==> src/rtl/vga_mode_ctrl.sv <==
`default_nettype none
// ============================================================================
// Module   : vga_mode_ctrl
// Purpose  : Sequences run-time timing-mode changes for vga_sync. A mode
//            request arrives over a four-phase req/ack handshake. The new mode
//            is applied only at a frame boundary, or when the watchdog expires.
//            A one-cycle sync reset is then pulsed, and video is blanked for a
//            programmable number of settle frames.
// Revision : 1.0 - initial release
// ============================================================================
module vga_mode_ctrl #(
    parameter bit          RESET_MODE     = 1'b0,
    parameter int unsigned SETTLE_FRAMES  = 2,
    parameter int unsigned TIMEOUT_CYCLES = 500000
) (
    input  logic       clk,
    input  logic       reset,
    input  logic       i_req,
    input  logic       i_req_mode,
    input  logic       i_hmax,
    input  logic       i_vmax,
    output logic       o_mode,
    output logic       o_sync_reset,
    output logic       o_blank_force,
    output logic       o_busy,
    output logic       o_ack,
    output logic       o_timeout,
    output logic [7:0] o_frame_count
);

    localparam logic [1:0]  c_ST_IDLE     = 2'd0;
    localparam logic [1:0]  c_ST_WAIT_EOF = 2'd1;
    localparam logic [1:0]  c_ST_SETTLE   = 2'd2;
    localparam logic [1:0]  c_ST_ACK      = 2'd3;

    localparam logic [3:0]  c_SETTLE_INIT = 4'(SETTLE_FRAMES);
    localparam logic [19:0] c_WD_LAST     = 20'(TIMEOUT_CYCLES - 1);
    localparam bit          c_NO_SETTLE   = (SETTLE_FRAMES == 0);

    logic [1:0]  r_state;
    logic        r_pending;
    logic [19:0] r_wd;
    logic [3:0]  r_settle;
    logic        r_mode;
    logic        r_sync_reset;
    logic        r_blank_force;
    logic        r_busy;
    logic        r_ack;
    logic        r_timeout;
    logic [7:0]  r_frame_count;

    logic        w_eof;
    logic        w_wd_hit;
    logic        w_apply;

    assign w_eof    = i_hmax & i_vmax;
    assign w_wd_hit = (r_wd == c_WD_LAST);
    // An apply fires on the frame boundary. The watchdog only forces it when the boundary never shows up.
    assign w_apply  = (r_state == c_ST_WAIT_EOF) & (w_eof | w_wd_hit);

    // Mode sequencer, frame counter and all registered outputs.
    always_ff @(posedge clk or posedge reset) begin
        if (reset) begin
            r_state       <= c_ST_IDLE;
            r_pending     <= RESET_MODE;
            r_wd          <= '0;
            r_settle      <= '0;
            r_mode        <= RESET_MODE;
            r_sync_reset  <= 1'b1;
            r_blank_force <= 1'b0;
            r_busy        <= 1'b0;
            r_ack         <= 1'b0;
            r_timeout     <= 1'b0;
            r_frame_count <= '0;
        end else begin
            // The sync reset is a single-cycle pulse unless an apply re-arms it below.
            r_sync_reset <= 1'b0;

            // Clearing on apply takes priority over counting the boundary.
            if (w_apply) begin
                r_frame_count <= '0;
            end else if (w_eof) begin
                r_frame_count <= r_frame_count + 8'd1;
            end

            case (r_state)
                c_ST_IDLE: begin
                    if (i_req) begin
                        if (i_req_mode == r_mode) begin
                            r_state <= c_ST_ACK;
                        end else begin
                            r_pending <= i_req_mode;
                            r_timeout <= 1'b0;
                            r_wd      <= '0;
                            r_busy    <= 1'b1;
                            r_state   <= c_ST_WAIT_EOF;
                        end
                    end
                end

                c_ST_WAIT_EOF: begin
                    r_wd <= r_wd + 20'd1;
                    if (w_apply) begin
                        r_mode       <= r_pending;
                        r_sync_reset <= 1'b1;
                        r_settle     <= c_SETTLE_INIT;
                        // A boundary arriving on the same cycle as expiry counts as a clean apply.
                        r_timeout    <= ~w_eof;
                        if (c_NO_SETTLE) begin
                            r_busy  <= 1'b0;
                            r_state <= c_ST_ACK;
                        end else begin
                            r_blank_force <= 1'b1;
                            r_state       <= c_ST_SETTLE;
                        end
                    end
                end

                c_ST_SETTLE: begin
                    if (w_eof) begin
                        r_settle <= r_settle - 4'd1;
                        if (r_settle == 4'd1) begin
                            r_blank_force <= 1'b0;
                            r_busy        <= 1'b0;
                            r_state       <= c_ST_ACK;
                        end
                    end
                end

                c_ST_ACK: begin
                    if (!i_req) begin
                        r_ack   <= 1'b0;
                        r_state <= c_ST_IDLE;
                    end else begin
                        r_ack <= 1'b1;
                    end
                end

                default: begin
                    r_state <= c_ST_IDLE;
                end
            endcase
        end
    end

    assign o_mode        = r_mode;
    assign o_sync_reset  = r_sync_reset;
    assign o_blank_force = r_blank_force;
    assign o_busy        = r_busy;
    assign o_ack         = r_ack;
    assign o_timeout     = r_timeout;
    assign o_frame_count = r_frame_count;

endmodule
`default_nettype wire

==> config.mk <==
export PLATFORM = asap7
export DESIGN_NAME = vga_mode_ctrl
export DESIGN_NICKNAME = d
export VERILOG_FILES = /design/src/rtl/vga_mode_ctrl.sv
export SDC_FILE = /design/constraint.sdc
export NUM_CORES = 1
export LEC_CHECK = 0
export BUFFER_PORTS_ARGS = -buffer_cell BUFx2_ASAP7_75t_R
export CORE_MARGIN = 2.5
export CORE_UTILIZATION = 45
export CORNER = WC
export CTS_BUF_LIST = BUFx8_ASAP7_75t_R
export DETAILED_ROUTE_END_ITERATION = 6
export GPL_TIMING_DRIVEN = 0
export PLACE_DENSITY = 0.66
export SKIP_LAST_GASP = 1
export SYNTH_ARGS = -nofsm -noshare
export SYNTH_HDL_FRONTEND = slang
export SYNTH_SLANG_ARGS = --single-unit
==> constraint.sdc <==
# times in ps, capacitances in fF
create_clock -name clk -period 726 [get_ports clk]
set_input_delay 108.9 -clock clk [delete_from_list [all_inputs] [get_ports clk]]
set_output_delay 108.9 -clock clk [all_outputs]
set_load 2 [all_outputs]
==> asap7_excerpts/config.mk <==
# Excerpt of asap7/config.mk
# A value set with ?= is a default, which the design's own settings replace.
export DONT_USE_CELLS          = *x1p*_ASAP7* *xp*_ASAP7*
export DONT_USE_CELLS          += SDF* ICG*
export IO_PLACER_H             ?= M4
export IO_PLACER_V             ?= M5
export MIN_ROUTING_LAYER       ?= M2
export MIN_CLK_ROUTING_LAYER   ?= M4
export MAX_ROUTING_LAYER       ?= M7
==> asap7_excerpts/tech.lef <==
# Excerpt of asap7/lef/asap7_tech_1x_201209.lef
LAYER M2
  TYPE ROUTING ;
  DIRECTION HORIZONTAL ;
  WIDTH 0.018 ;
  PITCH 0.045 0.036 ;
END M2
LAYER M3
  TYPE ROUTING ;
  DIRECTION VERTICAL ;
  PITCH 0.036 ;
  WIDTH 0.018 ;
END M3
LAYER M4
  TYPE ROUTING ;
  DIRECTION HORIZONTAL ;
  PITCH 0.048 ;
  WIDTH 0.024 ;
END M4
LAYER M5
  TYPE ROUTING ;
  DIRECTION VERTICAL ;
  PITCH 0.048 ;
  WIDTH 0.024 ;
END M5
LAYER M6
  TYPE ROUTING ;
  DIRECTION HORIZONTAL ;
  PITCH 0.064 ;
  WIDTH 0.032 ;
END M6
LAYER M7
  TYPE ROUTING ;
  DIRECTION VERTICAL ;
  PITCH 0.064 ;
  WIDTH 0.032 ;
  TYPE ROUTING ;
  DIRECTION VERTICAL ;
END M7
# Excerpt of asap7/lef/asap7sc7p5t_28_R_1x_220121a.lef
SITE asap7sc7p5t
  CLASS CORE ;
  SIZE 0.054 BY 0.270 ;
END asap7sc7p5t
==> asap7_excerpts/setRC.tcl <==
# Excerpt of asap7/setRC.tcl
# kohm/um and fF/um, for estimates until the routed wires are extracted.
set_layer_rc -layer M2 -resistance 4.62311E-02 -capacitance 1.84542E-01
set_layer_rc -layer M3 -resistance 3.63251E-02 -capacitance 1.53955E-01
set_layer_rc -layer M4 -resistance 2.03083E-02 -capacitance 1.89434E-01
set_layer_rc -layer M5 -resistance 1.93005E-02 -capacitance 1.71593E-01
set_layer_rc -layer M6 -resistance 1.18619E-02 -capacitance 1.76146E-01
set_layer_rc -layer M7 -resistance 1.25311E-02 -capacitance 1.47030E-01
set_wire_rc -signal -resistance 3.23151E-02 -capacitance 1.73323E-01
set_wire_rc -clock -resistance 5.13971E-02 -capacitance 1.44549E-01
==> asap7_excerpts/cells.lib <==
/* Parts of the Liberty data used for synthesis and timing (excerpt, values as in the source).
   Cells: for some kinds of gate, the type with the most instances after synthesis (run 1). Some
   cells of the worst setup path after layout (run 1) are included. Some of that path's arcs have
   their delay table, with only the index points near the path's slews and loads. Of an arc's
   conditions, only those that set its delay on the path are kept. Units and nominal conditions, the
   same in each file, are given once. Everything else is left out. */
/* asap7/lib/NLDM/asap7sc7p5t_INVBUF_RVT_SS_nldm_220122.lib.gz */
library (asap7sc7p5t_INVBUF_RVT_SS_nldm_211120) {
  delay_model : table_lookup;
  capacitive_load_unit (1,ff);
  leakage_power_unit : "1pW";
  time_unit : "1ps";
  voltage_unit : "1V";
  nom_temperature : 100;
  nom_voltage : 0.63;
  operating_conditions (PVT_0P63V_100C) {
    process : 1;
    temperature : 100;
    voltage : 0.63;
  }
  lu_table_template (delay_template_7x7_x1) {
    variable_1 : input_net_transition;
    variable_2 : total_output_net_capacitance;
  }
  cell (BUFx6f_ASAP7_75t_R) {
    area : 0.1458;
    pin (Y) {
      direction : output;
      function : "A";
      timing () {
        related_pin : "A";
        timing_sense : positive_unate;
        timing_type : combinational;
        cell_fall (delay_template_7x7_x1) {
          index_1 ("10, 20, 40, 80");
          index_2 ("5.76, 11.52, 23.04");
          values ( \
            "28.6431, 34.2268, 44.2316", \
            "32.1925, 37.8381, 47.8333", \
            "39.0962, 44.7122, 54.6717", \
            "49.4843, 55.4354, 65.6246" \
          );
        }
      }
    }
    pin (A) {
      direction : input;
      capacitance : 1.11924;
      rise_capacitance : 1.11924;
      fall_capacitance : 1.11802;
    }
  }
  cell (INVx1_ASAP7_75t_R) {
    area : 0.04374;
    leakage_power () {
      value : 707.158;
    }
    pin (Y) {
      direction : output;
      function : "!A";
    }
    pin (A) {
      direction : input;
      capacitance : 0.578766;
      rise_capacitance : 0.578766;
      fall_capacitance : 0.578112;
    }
  }
}
/* asap7/lib/NLDM/asap7sc7p5t_SEQ_RVT_SS_nldm_220123.lib */
library (asap7sc7p5t_SEQ_RVT_SS_nldm_220123) {
  lu_table_template (delay_template_7x7) {
    variable_1 : input_net_transition;
    variable_2 : total_output_net_capacitance;
  }
  cell (DFFASRHQNx1_ASAP7_75t_R) {
    area : 0.37908;
    leakage_power () {
      value : 4004.39;
    }
    pin (QN) {
      direction : output;
      function : "IQN";
      timing () {
        related_pin : "CLK";
        timing_sense : non_unate;
        timing_type : rising_edge;
        cell_fall (delay_template_7x7) {
          index_1 ("10, 20, 40");
          index_2 ("2.88, 5.76");
          values ( \
            "105.75, 126.286", \
            "109.433, 129.978", \
            "116.347, 136.878" \
          );
        }
      }
    }
    pin (CLK) {
      direction : input;
      capacitance : 0.433982;
      rise_capacitance : 0.433982;
      fall_capacitance : 0.433396;
    }
    pin (D) {
      direction : input;
      capacitance : 0.527811;
      rise_capacitance : 0.527811;
      fall_capacitance : 0.521693;
    }
    pin (RESETN) {
      direction : input;
      capacitance : 0.704025;
      rise_capacitance : 0.704025;
      fall_capacitance : 0.701066;
    }
    pin (SETN) {
      direction : input;
      capacitance : 1.02641;
      rise_capacitance : 1.02641;
      fall_capacitance : 1.0259;
    }
    ff (IQN,IQNN) {
      clear : "!SETN";
      clocked_on : "CLK";
      next_state : "!D";
      preset : "!RESETN";
    }
  }
}
/* asap7/lib/NLDM/asap7sc7p5t_SIMPLE_RVT_SS_nldm_211120.lib.gz */
library (asap7sc7p5t_SIMPLE_RVT_SS_nldm_211120) {
  lu_table_template (delay_template_7x7_x1) {
    variable_1 : input_net_transition;
    variable_2 : total_output_net_capacitance;
  }
  cell (AND2x4_ASAP7_75t_R) {
    area : 0.1458;
    pin (Y) {
      direction : output;
      function : "(A * B)";
      timing () {
        related_pin : "B";
        timing_sense : positive_unate;
        timing_type : combinational;
        cell_rise (delay_template_7x7_x1) {
          index_1 ("10, 20, 40");
          index_2 ("2.88, 5.76");
          values ( \
            "28.371, 33.9928", \
            "31.7077, 37.3114", \
            "37.8685, 43.4613" \
          );
        }
      }
    }
    pin (A) {
      direction : input;
      capacitance : 0.952813;
      rise_capacitance : 0.952813;
      fall_capacitance : 0.933266;
    }
    pin (B) {
      direction : input;
      capacitance : 0.914873;
      rise_capacitance : 0.914334;
      fall_capacitance : 0.914873;
    }
  }
  cell (AND3x1_ASAP7_75t_R) {
    area : 0.08748;
    leakage_power () {
      value : 1507.8;
    }
    pin (Y) {
      direction : output;
      function : "(A * B * C)";
    }
    pin (A) {
      direction : input;
      capacitance : 0.548668;
      rise_capacitance : 0.547046;
      fall_capacitance : 0.548668;
    }
    pin (B) {
      direction : input;
      capacitance : 0.511133;
      rise_capacitance : 0.511133;
      fall_capacitance : 0.501984;
    }
    pin (C) {
      direction : input;
      capacitance : 0.510343;
      rise_capacitance : 0.510343;
      fall_capacitance : 0.499426;
    }
  }
  cell (NAND2x1_ASAP7_75t_R) {
    area : 0.08748;
    leakage_power () {
      value : 1019.9;
    }
    pin (Y) {
      direction : output;
      function : "(!A) + (!B)";
    }
    pin (A) {
      direction : input;
      capacitance : 0.924899;
      rise_capacitance : 0.924899;
      fall_capacitance : 0.89242;
    }
    pin (B) {
      direction : input;
      capacitance : 0.924444;
      rise_capacitance : 0.924352;
      fall_capacitance : 0.924444;
    }
  }
  cell (OR4x1_ASAP7_75t_R) {
    area : 0.10206;
    pin (Y) {
      direction : output;
      function : "(A) + (B) + (C) + (D)";
      timing () {
        related_pin : "D";
        timing_sense : positive_unate;
        timing_type : combinational;
        cell_fall (delay_template_7x7_x1) {
          index_1 ("20, 40, 80, 160");
          index_2 ("0.72, 1.44, 2.88");
          values ( \
            "59.705, 66.0229, 76.118", \
            "62.8918, 69.2171, 79.3043", \
            "68.3739, 74.7798, 84.9038", \
            "75.2236, 81.9544, 92.5313" \
          );
        }
      }
    }
    pin (A) {
      direction : input;
      capacitance : 0.553988;
      rise_capacitance : 0.553988;
      fall_capacitance : 0.55117;
    }
    pin (B) {
      direction : input;
      capacitance : 0.50988;
      rise_capacitance : 0.503481;
      fall_capacitance : 0.50988;
    }
    pin (C) {
      direction : input;
      capacitance : 0.505853;
      rise_capacitance : 0.497947;
      fall_capacitance : 0.505853;
    }
    pin (D) {
      direction : input;
      capacitance : 0.524946;
      rise_capacitance : 0.515291;
      fall_capacitance : 0.524946;
    }
  }
  cell (XOR2x2_ASAP7_75t_R) {
    area : 0.16038;
    pin (Y) {
      direction : output;
      function : "(A * !B) + (!A * B)";
      timing () {
        related_pin : "B";
        timing_sense : negative_unate;
        timing_type : combinational;
        when : "A";
        cell_rise (delay_template_7x7_x1) {
          index_1 ("20, 40");
          index_2 ("1.44, 2.88");
          values ( \
            "53.2917, 59.2748", \
            "59.9333, 65.8999" \
          );
        }
      }
    }
    pin (A) {
      direction : input;
      capacitance : 0.847255;
      rise_capacitance : 0.783507;
      fall_capacitance : 0.847255;
    }
    pin (B) {
      direction : input;
      capacitance : 0.901156;
      rise_capacitance : 0.901156;
      fall_capacitance : 0.893152;
    }
  }
}
## The excerpt's cells in the synthesized netlist (run 1)

Instances and area:

| library cell | number | area (um^2) |
|---|---|---|
| DFFASRHQNx1 | 41 | 15.542 |
| INVx1 | 30 | 1.312 |
| AND3x1 | 21 | 1.837 |
| NAND2x1 | 18 | 1.575 |
| OR4x1 | 6 | 0.612 |
| XOR2x2 | 3 | 0.481 |
| AND2x4 | 1 | 0.146 |
| BUFx6f | 1 | 0.146 |
| other types (24) | 109 | 11.314 |
| total | 230 | 32.965 |

## Cell delays on the worst setup path of the routed design (run 1)

With extracted wires. A load is pins plus wire; the timer also models wire resistance, so a delay can differ from the table's value at that load.

| launch | value |
|---|---|
| kind | flip-flop to flip-flop |
| clock arrival at the launching flip-flop | 67.5 ps |

Arc by arc:

| library cell | timing arc | edges | input wire delay (ps) | input slew (ps) | fanout | load (fF) | arc delay (ps) | arrival at the output (ps) |
|---|---|---|---|---|---|---|---|---|
| DFFASRHQNx1 | CLK -> QN | rise -> fall | 0.0 | 24.0 | 5 | 4.76 | 123.7 | 191.2 |
| OR5x1 | D -> Y | fall -> fall | 1.0 | 82.6 | 3 | 1.89 | 92.3 | 284.6 |
| OR4x1 | D -> Y | fall -> fall | 0.2 | 40.1 | 1 | 0.75 | 63.1 | 347.9 |
| OR3x1 | C -> Y | fall -> fall | 0.1 | 23.2 | 1 | 1.14 | 50.1 | 398.1 |
| BUFx6f | A -> Y | fall -> fall | 0.0 | 23.4 | 7 | 6.07 | 33.2 | 431.3 |
| OR5x1 | E -> Y | fall -> fall | 1.3 | 18.6 | 2 | 1.71 | 82.6 | 515.2 |
| XOR2x2 | B -> Y | fall -> rise | 0.2 | 37.9 | 1 | 1.06 | 57.6 | 573.0 |
| AND2x4 | B -> Y | rise -> rise | 0.1 | 17.2 | 1 | 0.73 | 26.6 | 599.7 |

| at the end point | value |
|---|---|
| arrival time | 599.8 ps |
| data required time | 765.1 ps |
| slack | 165.3 ps |

==> metrics.yaml, run 1 <==
required_ps: 765
layout-drive-gt1-share_pct: 28.4
fin_util_pct: 57.5
hpwlAfterDp_um: 455
worst_pin_slew_ps: 136
cp-start-kind: "flip-flop"
multiInputGateArea_sq_um: 15.2
ant_nets: 0
rows: 30
vdd_drop_max_v: 0.00130
critPathKind: "reg2reg"
m4_length_um: 46
yosys.cell_count.top_type: "DFFASRHQNx1"
maxCapViolations: 0
initial_core_util_pct: 48.0
first_pass_iters: 4
clockBufferDepth: 2
synth.area.top_cells: "DFFASRHQNx1 (47%), AND3x1 (5.6%), NAND2x1 (4.8%)"
cp_slowest_stage_delay_ps: 124
postCtsSetupRepairBufs: 0
drtIter0Drc: 50
cp_max_fo: 7
synth_top_area_share_pct: 47.1
wl_m3_um: 288
status: "finished, final reports clean"
portBuffers: 19
fin_crit_sh_pct: 77.2
syn_area_sq_um: 33.0
wire_per_inst_um: 1.67
die-area_sq_um: 184
clk_latency_ps: 68
dp.cells: 351
ys_ff_latch: 41
synthArstFlopShare_pct: 100
cpMaxStageDelayCell: "DFFASRHQNx1"
seqCellArea_sq_um: 15.5
synth_top_cell_by_area: "DFFASRHQNx1"
area_growth_pct: 19.7
drc_errors: 0
regToRegSetupSlack_ps: 165
cts_tree: "done"
rsz0062_at_grt: "no"
setup_viol: 0
syn_inst: 230
io_pins: 20
grt.overflow.total: 0
skew_ps: 3.57
synth_flop_cell: "DFFASRHQNx1"
post_cts_resized: 0
grt_max_degree: 18
hold_path_class: "in2async"
core_sq_um: 68.7
hold_violations: 0
wl_m2_um: 246
hold-worst-slack_ps: 55.2
nets: 304
drv_slew: 0
cts-root-buf: "BUFx8"
cts-hold-fix-buffers: 0
max-slew-margin-rel_pct: 57.5
fillers: 381
pwr_density_cell_nw_per_um2: 5900
h-tree-depth: 2
crit_chain: "OR5x1, OR4x1, OR3x1, BUFx6f, OR5x1, XOR2x2, AND2x4"
fin_cells: 359
cp-end-kind: "flip-flop"
die_x_um: 13.6
avgSynthCellArea_sq_um: 0.143
yosysWarnings: 1
setup_tns_ps: 0
min_period_ps: 561
vias: 2266
path_common_cell: "OR5x1"
worstPathArrival_ps: 600
vias_per_cell: 6.31
yosysUniqueCellTypes: 32
grt_pass1_vias: 2031
drt-total-wl_um: 598
grt_usage_pct: 4.09
clk_pin_slew_ps: 25
dieHeight_um: 13.6
synth_common_cells: "DFFASRHQNx1 (41), INVx1 (30), AND3x1 (21)"
antennaDiodeCount: 0
cts_made_buffers: 5
max_freq_mhz: 1780
gp_congestion: 0.549
leakagePower_nw: 384
grt_pass1_wl_um: 979
ys_seq_area_share_pct: 47.1
cts.sinks: 41
-- per-stage QoR --
stage / cell area [sq um] / setup WS, ps / power [mW]
global placement: 37.8 / 174 / 0.192
detailed placement: 38.2 / 172 / 0.193
floorplan: 34.7 / 191 / 0.176
CTS: 39.5 / 169 / 0.234
finish: 39.5 / 165 / 0.233
global route: 39.5 / 157 / 0.242
-- power breakdown --
part	total (mW)	internal [mW]	leakage, nW	switching, mW
sequential	0.102	0.0784	93.3	0.0230
clock	0.0409	0.0229	22.3	0.0179
combinational	0.0904	0.0488	268	0.0413
-- placed cells by master (no fill, tap or decap), drive strengths merged --
master | netlist | final
AND5 | 1 | 1
NOR2 | 6 | 6
OR5 | 4 | 4
OAI22 | 1 | 1
OAI21 | 10 | 10
OA21 | 7 | 7
AOI211 | 1 | 1
INV | 33 | 35
DFFASRHQN | 41 | 41
AOI21 | 7 | 7
BUF | 7 | 34
TIEHI | 1 | 41
OR2 | 5 | 5
AND4 | 5 | 5
OA211 | 3 | 3
XNOR2 | 9 | 9
AO21 | 12 | 12
OR4 | 7 | 7
XOR2 | 3 | 3
OR3 | 13 | 13
AND2 | 14 | 14
NAND2 | 18 | 18
AND3 | 21 | 21
AO221 | 1 | 1
-- registers in the layout, indices dropped and copies added (netlist names) --
name,count
r_wd,20
o_timeout,1
r_pending,1
o_frame_count,8
r_state,2
o_blank_force,1
o_mode,1
r_settle,4
o_sync_reset,1
o_ack,1
o_busy,1
-- critical path: cells and delay by family, from the launching register on --
| kind | cells | cell delay (ps) |
|---|---|---|
| and+or+nand+nor | 5 | 315 |
| buffers and inverters | 1 | 33 |
| DFF | 1 | 124 |
| xor gates and xnor gates | 1 | 58 |
-- kinds of logic after synthesis --
logic type | after synthesis | share of synthesized area [%]
AOI/OAI and AO/OA | 42 | 13.8
other | 1 | 0.133
and+or+nand+nor | 94 | 26.4
buffers and inverters | 40 | 6.59
DFF | 41 | 47.1
xor gates and xnor gates | 12 | 5.84
-- layer usage --
layer | up-vias | GRT usage [%] | part of all wire (%)
M7 | - | 0 | 0
M6 | 0 | 0 | 0
M2 | 1275 | 9.25 | 41
M5 | 0 | 1.14 | 2.7
M4 | 16 | 1.40 | 7.7
M1 | 865 | - | -
M3 | 110 | 8.05 | 48
-- worst paths after layout --
check | end | depth (start not counted) | startpoint
min in group clk | o_timeout | 1 | o_timeout
max in group asynchronous | o_sync_reset | 3 | reset
worst min-delay path | o_frame_count[5] | 2 | reset
worst max-delay path | r_wd[18] | 7 | r_wd[10]
worst max register to register | r_wd[18] | 7 | r_wd[10]
worst min register to register | o_timeout | 1 | o_timeout
-- final cells by class --
class / instances / share of cell area, %
plain buffers: 7 / 1.74
clock buffers: 6 / 2.66
clock inverters: 2 / 0.407
inverters: 33 / 3.81
multi-input cells: 148 / 38.5
flip-flops and latches: 41 / 39.4
well taps: 60 / 4.43
tie cells: 41 / 4.55
repair buffers: 21 / 4.47
Note: power is estimated with default switching activity, not from simulation.
==> inputs of run 2 (changes only) <==
- PLACE_DENSITY: 0.66 -> 0.68
- clock period: 726 -> 464 ps (I/O delays scaled with it)
==> run 2 against run 1 <==
Against the previous run: the run now ends with negative setup slack unresolved; clock power is 53% higher; power is 62% higher; clock-buffer cell count stayed put; sequential share of layout area is 1.4 points lower; core utilization is 2.1 points higher; fmax is 9.4% higher; cell area is 3.6% higher; non-clock buffer count is 18 higher; global-route usage hardly changed; clock skew hardly changed; routed wire length is 1.8% higher; combinational power is 80% higher.
==> metrics.yaml, run 2 (synthesis results as in run 1) <==
status: "finished with violations"
violations: "negative setup slack"
drc_errors: 0
core_sq_um: 68.7
pwr_density_cell_nw_per_um2: 9220
largest_reg_flops: 20
initial_core_util_pct: 48.0
die-area_sq_um: 184
r2r_end: "r_wd[16]"
skew_ps: 3.56
cts-hold-fix-buffers: 0
cp_slowest_stage_delay_ps: 112
leakagePower_nw: 407
max_freq_mhz: 1950
min_period_ps: 512
drv_slew: 0
rows: 30
required_ps: 503
clockBufferDepth: 2
gp_congestion: 0.547
cts_made_buffers: 5
io_pins: 20
power_frac_comb_pct: 43.3
fin_ws_ps: -48.3
cts-root-buf: "BUFx8"
grt_use_m3_pct: 8.51
hold-worst-slack_ps: 13.4
grt_pass1_vias: 2075
max-slew-margin-rel_pct: 60.2
cts_tree: "done"
p_int_mw: 0.245
vdd_drop_max_v: 0.00284
vias_per_cell: 6.12
worst_pin_slew_ps: 127
worstPathArrival_ps: 551
clockPowerShare_pct: 16.6
drt-total-wl_um: 609
regMostFlops: "r_wd"
busiest_layer: "M2"
hold_violations: 0
wl_m3_um: 314
regToRegSetupSlack_ps: -48
setup_viol: 3
vias: 2306
grtUsagem4_pct: 1.16
m4_length_um: 45
nets: 322
cp-start-kind: "flip-flop"
die_x_um: 13.6
first_pass_iters: 3
path_buf_inv: 1
crit_chain: "OR5x1, OR4x1, OR3x1, BUFx3, OR3x1, XOR2x2, AND2x2"
fin_util_pct: 59.5
cpMaxStageDelayCell: "DFFASRHQNx1"
h-tree-depth: 2
grt_usage_pct: 4.12
antennaDiodeCount: 0
power.switching_mw: 0.131
r2r_start: "r_wd[8]"
critPathKind: "reg2reg"
wire_per_inst_um: 1.62
wl_m2_um: 235
grt.overflow.total: 0
clk_latency_ps: 69
rsz0062_at_grt: "yes"
path_common_cell: "OR3x1"
cts.sinks: 41
dp.cells: 351
reg2reg_depth: 7
p_seq_share_pct: 40.1
grt_max_degree: 18
cp-end-kind: "flip-flop"
mostFrequentLayoutCells: "DFFASRHQNx1 (41), TIEHIx1 (41), BUFx2 (40)"
hold_path_class: "in2async"
clk_pin_slew_ps: 24
use_m2_pct: 9.11
cp_top_family: "simple AND/OR/NAND/NOR gates"
drtIter0Drc: 61
fin_cells: 377
fin_crit_sh_pct: 110
hpwlAfterDp_um: 445
setup_tns_ps: -104
cp_max_fo: 5
maxCapViolations: 0
portBuffers: 19
area_growth_pct: 24.0
grt_pass1_wl_um: 988
ant_nets: 0
switching_share_pct: 34.8
dieHeight_um: 13.6
layout-drive-gt1-share_pct: 32.8
-- run 2: how the worst max path moves through the flow --
stage	from	endpoint	depth (start not counted)
2_1_floorplan	r_wd[4]	r_wd[18]	7
3_3_place_gp	r_wd[4]	r_wd[18]	7
3_5_place_dp	r_wd[4]	r_wd[18]	7
4_1_cts	r_wd[8]	r_wd[18]	7
5_1_grt	r_wd[8]	r_wd[16]	7
6_report	r_wd[8]	r_wd[16]	7
-- run 2: layout make-up --
cell class	instances	area, sq um
Tie cell	41	1.79
Clock inverter	2	0.117
Sequential cell	41	15.5
Buffer	6	0.627
Tap cell	60	1.75
Timing Repair Buffer	40	3.22
Fill cell	380	27.8
Multi-Input combinational cell	148	15.3
Inverter	33	1.50
Clock buffer	6	1.05
-- run 2: through the flow --
step	setup WS (ps)	total power [mW]	instance area, sq um
global route	-59.6	0.393	40.9
detailed placement	-82.2	0.302	38.4
floorplan	-63.4	0.275	34.8
finish	-48.3	0.377	40.9
CTS	-65.8	0.373	40.5
global placement	-82.7	0.299	38.0
-- run 2: worst register-to-register path: stages, from the launching register on --
cell,delay (ps)
DFFASRHQNx1,112
OR5x1,86
OR4x1,63
OR3x1,56
BUFx3,35
OR3x1,52
XOR2x2,52
AND2x2,28
-- run 2: metal layers --
metal / vias to the layer above / share of wire, %
M5: 0 / 2.5
M3: 103 / 52
M6: 0 / 0
M4: 17 / 7.4
M1: 901 / -
M7: - / 0
M2: 1285 / 39
-- run 2: repair_timing --
item                       CTS  global route
cloned                       0             1
pin swaps                    4            11
setup buffers               12             7
resized for setup            0             1
setup endpoints to repair   12            10
-- run 2: power groups by stage --
| stage | logic [mW] | registers (mW) | clock network [mW] |
|---|---|---|---|
| after floorplan | 0.120 | 0.156 | 0 |
| after global placement | 0.139 | 0.160 | 0 |
| after detailed placement | 0.141 | 0.161 | 0 |
| after CTS | 0.158 | 0.152 | 0.0636 |
| after global routing | 0.172 | 0.154 | 0.0659 |
| final | 0.163 | 0.151 | 0.0626 |
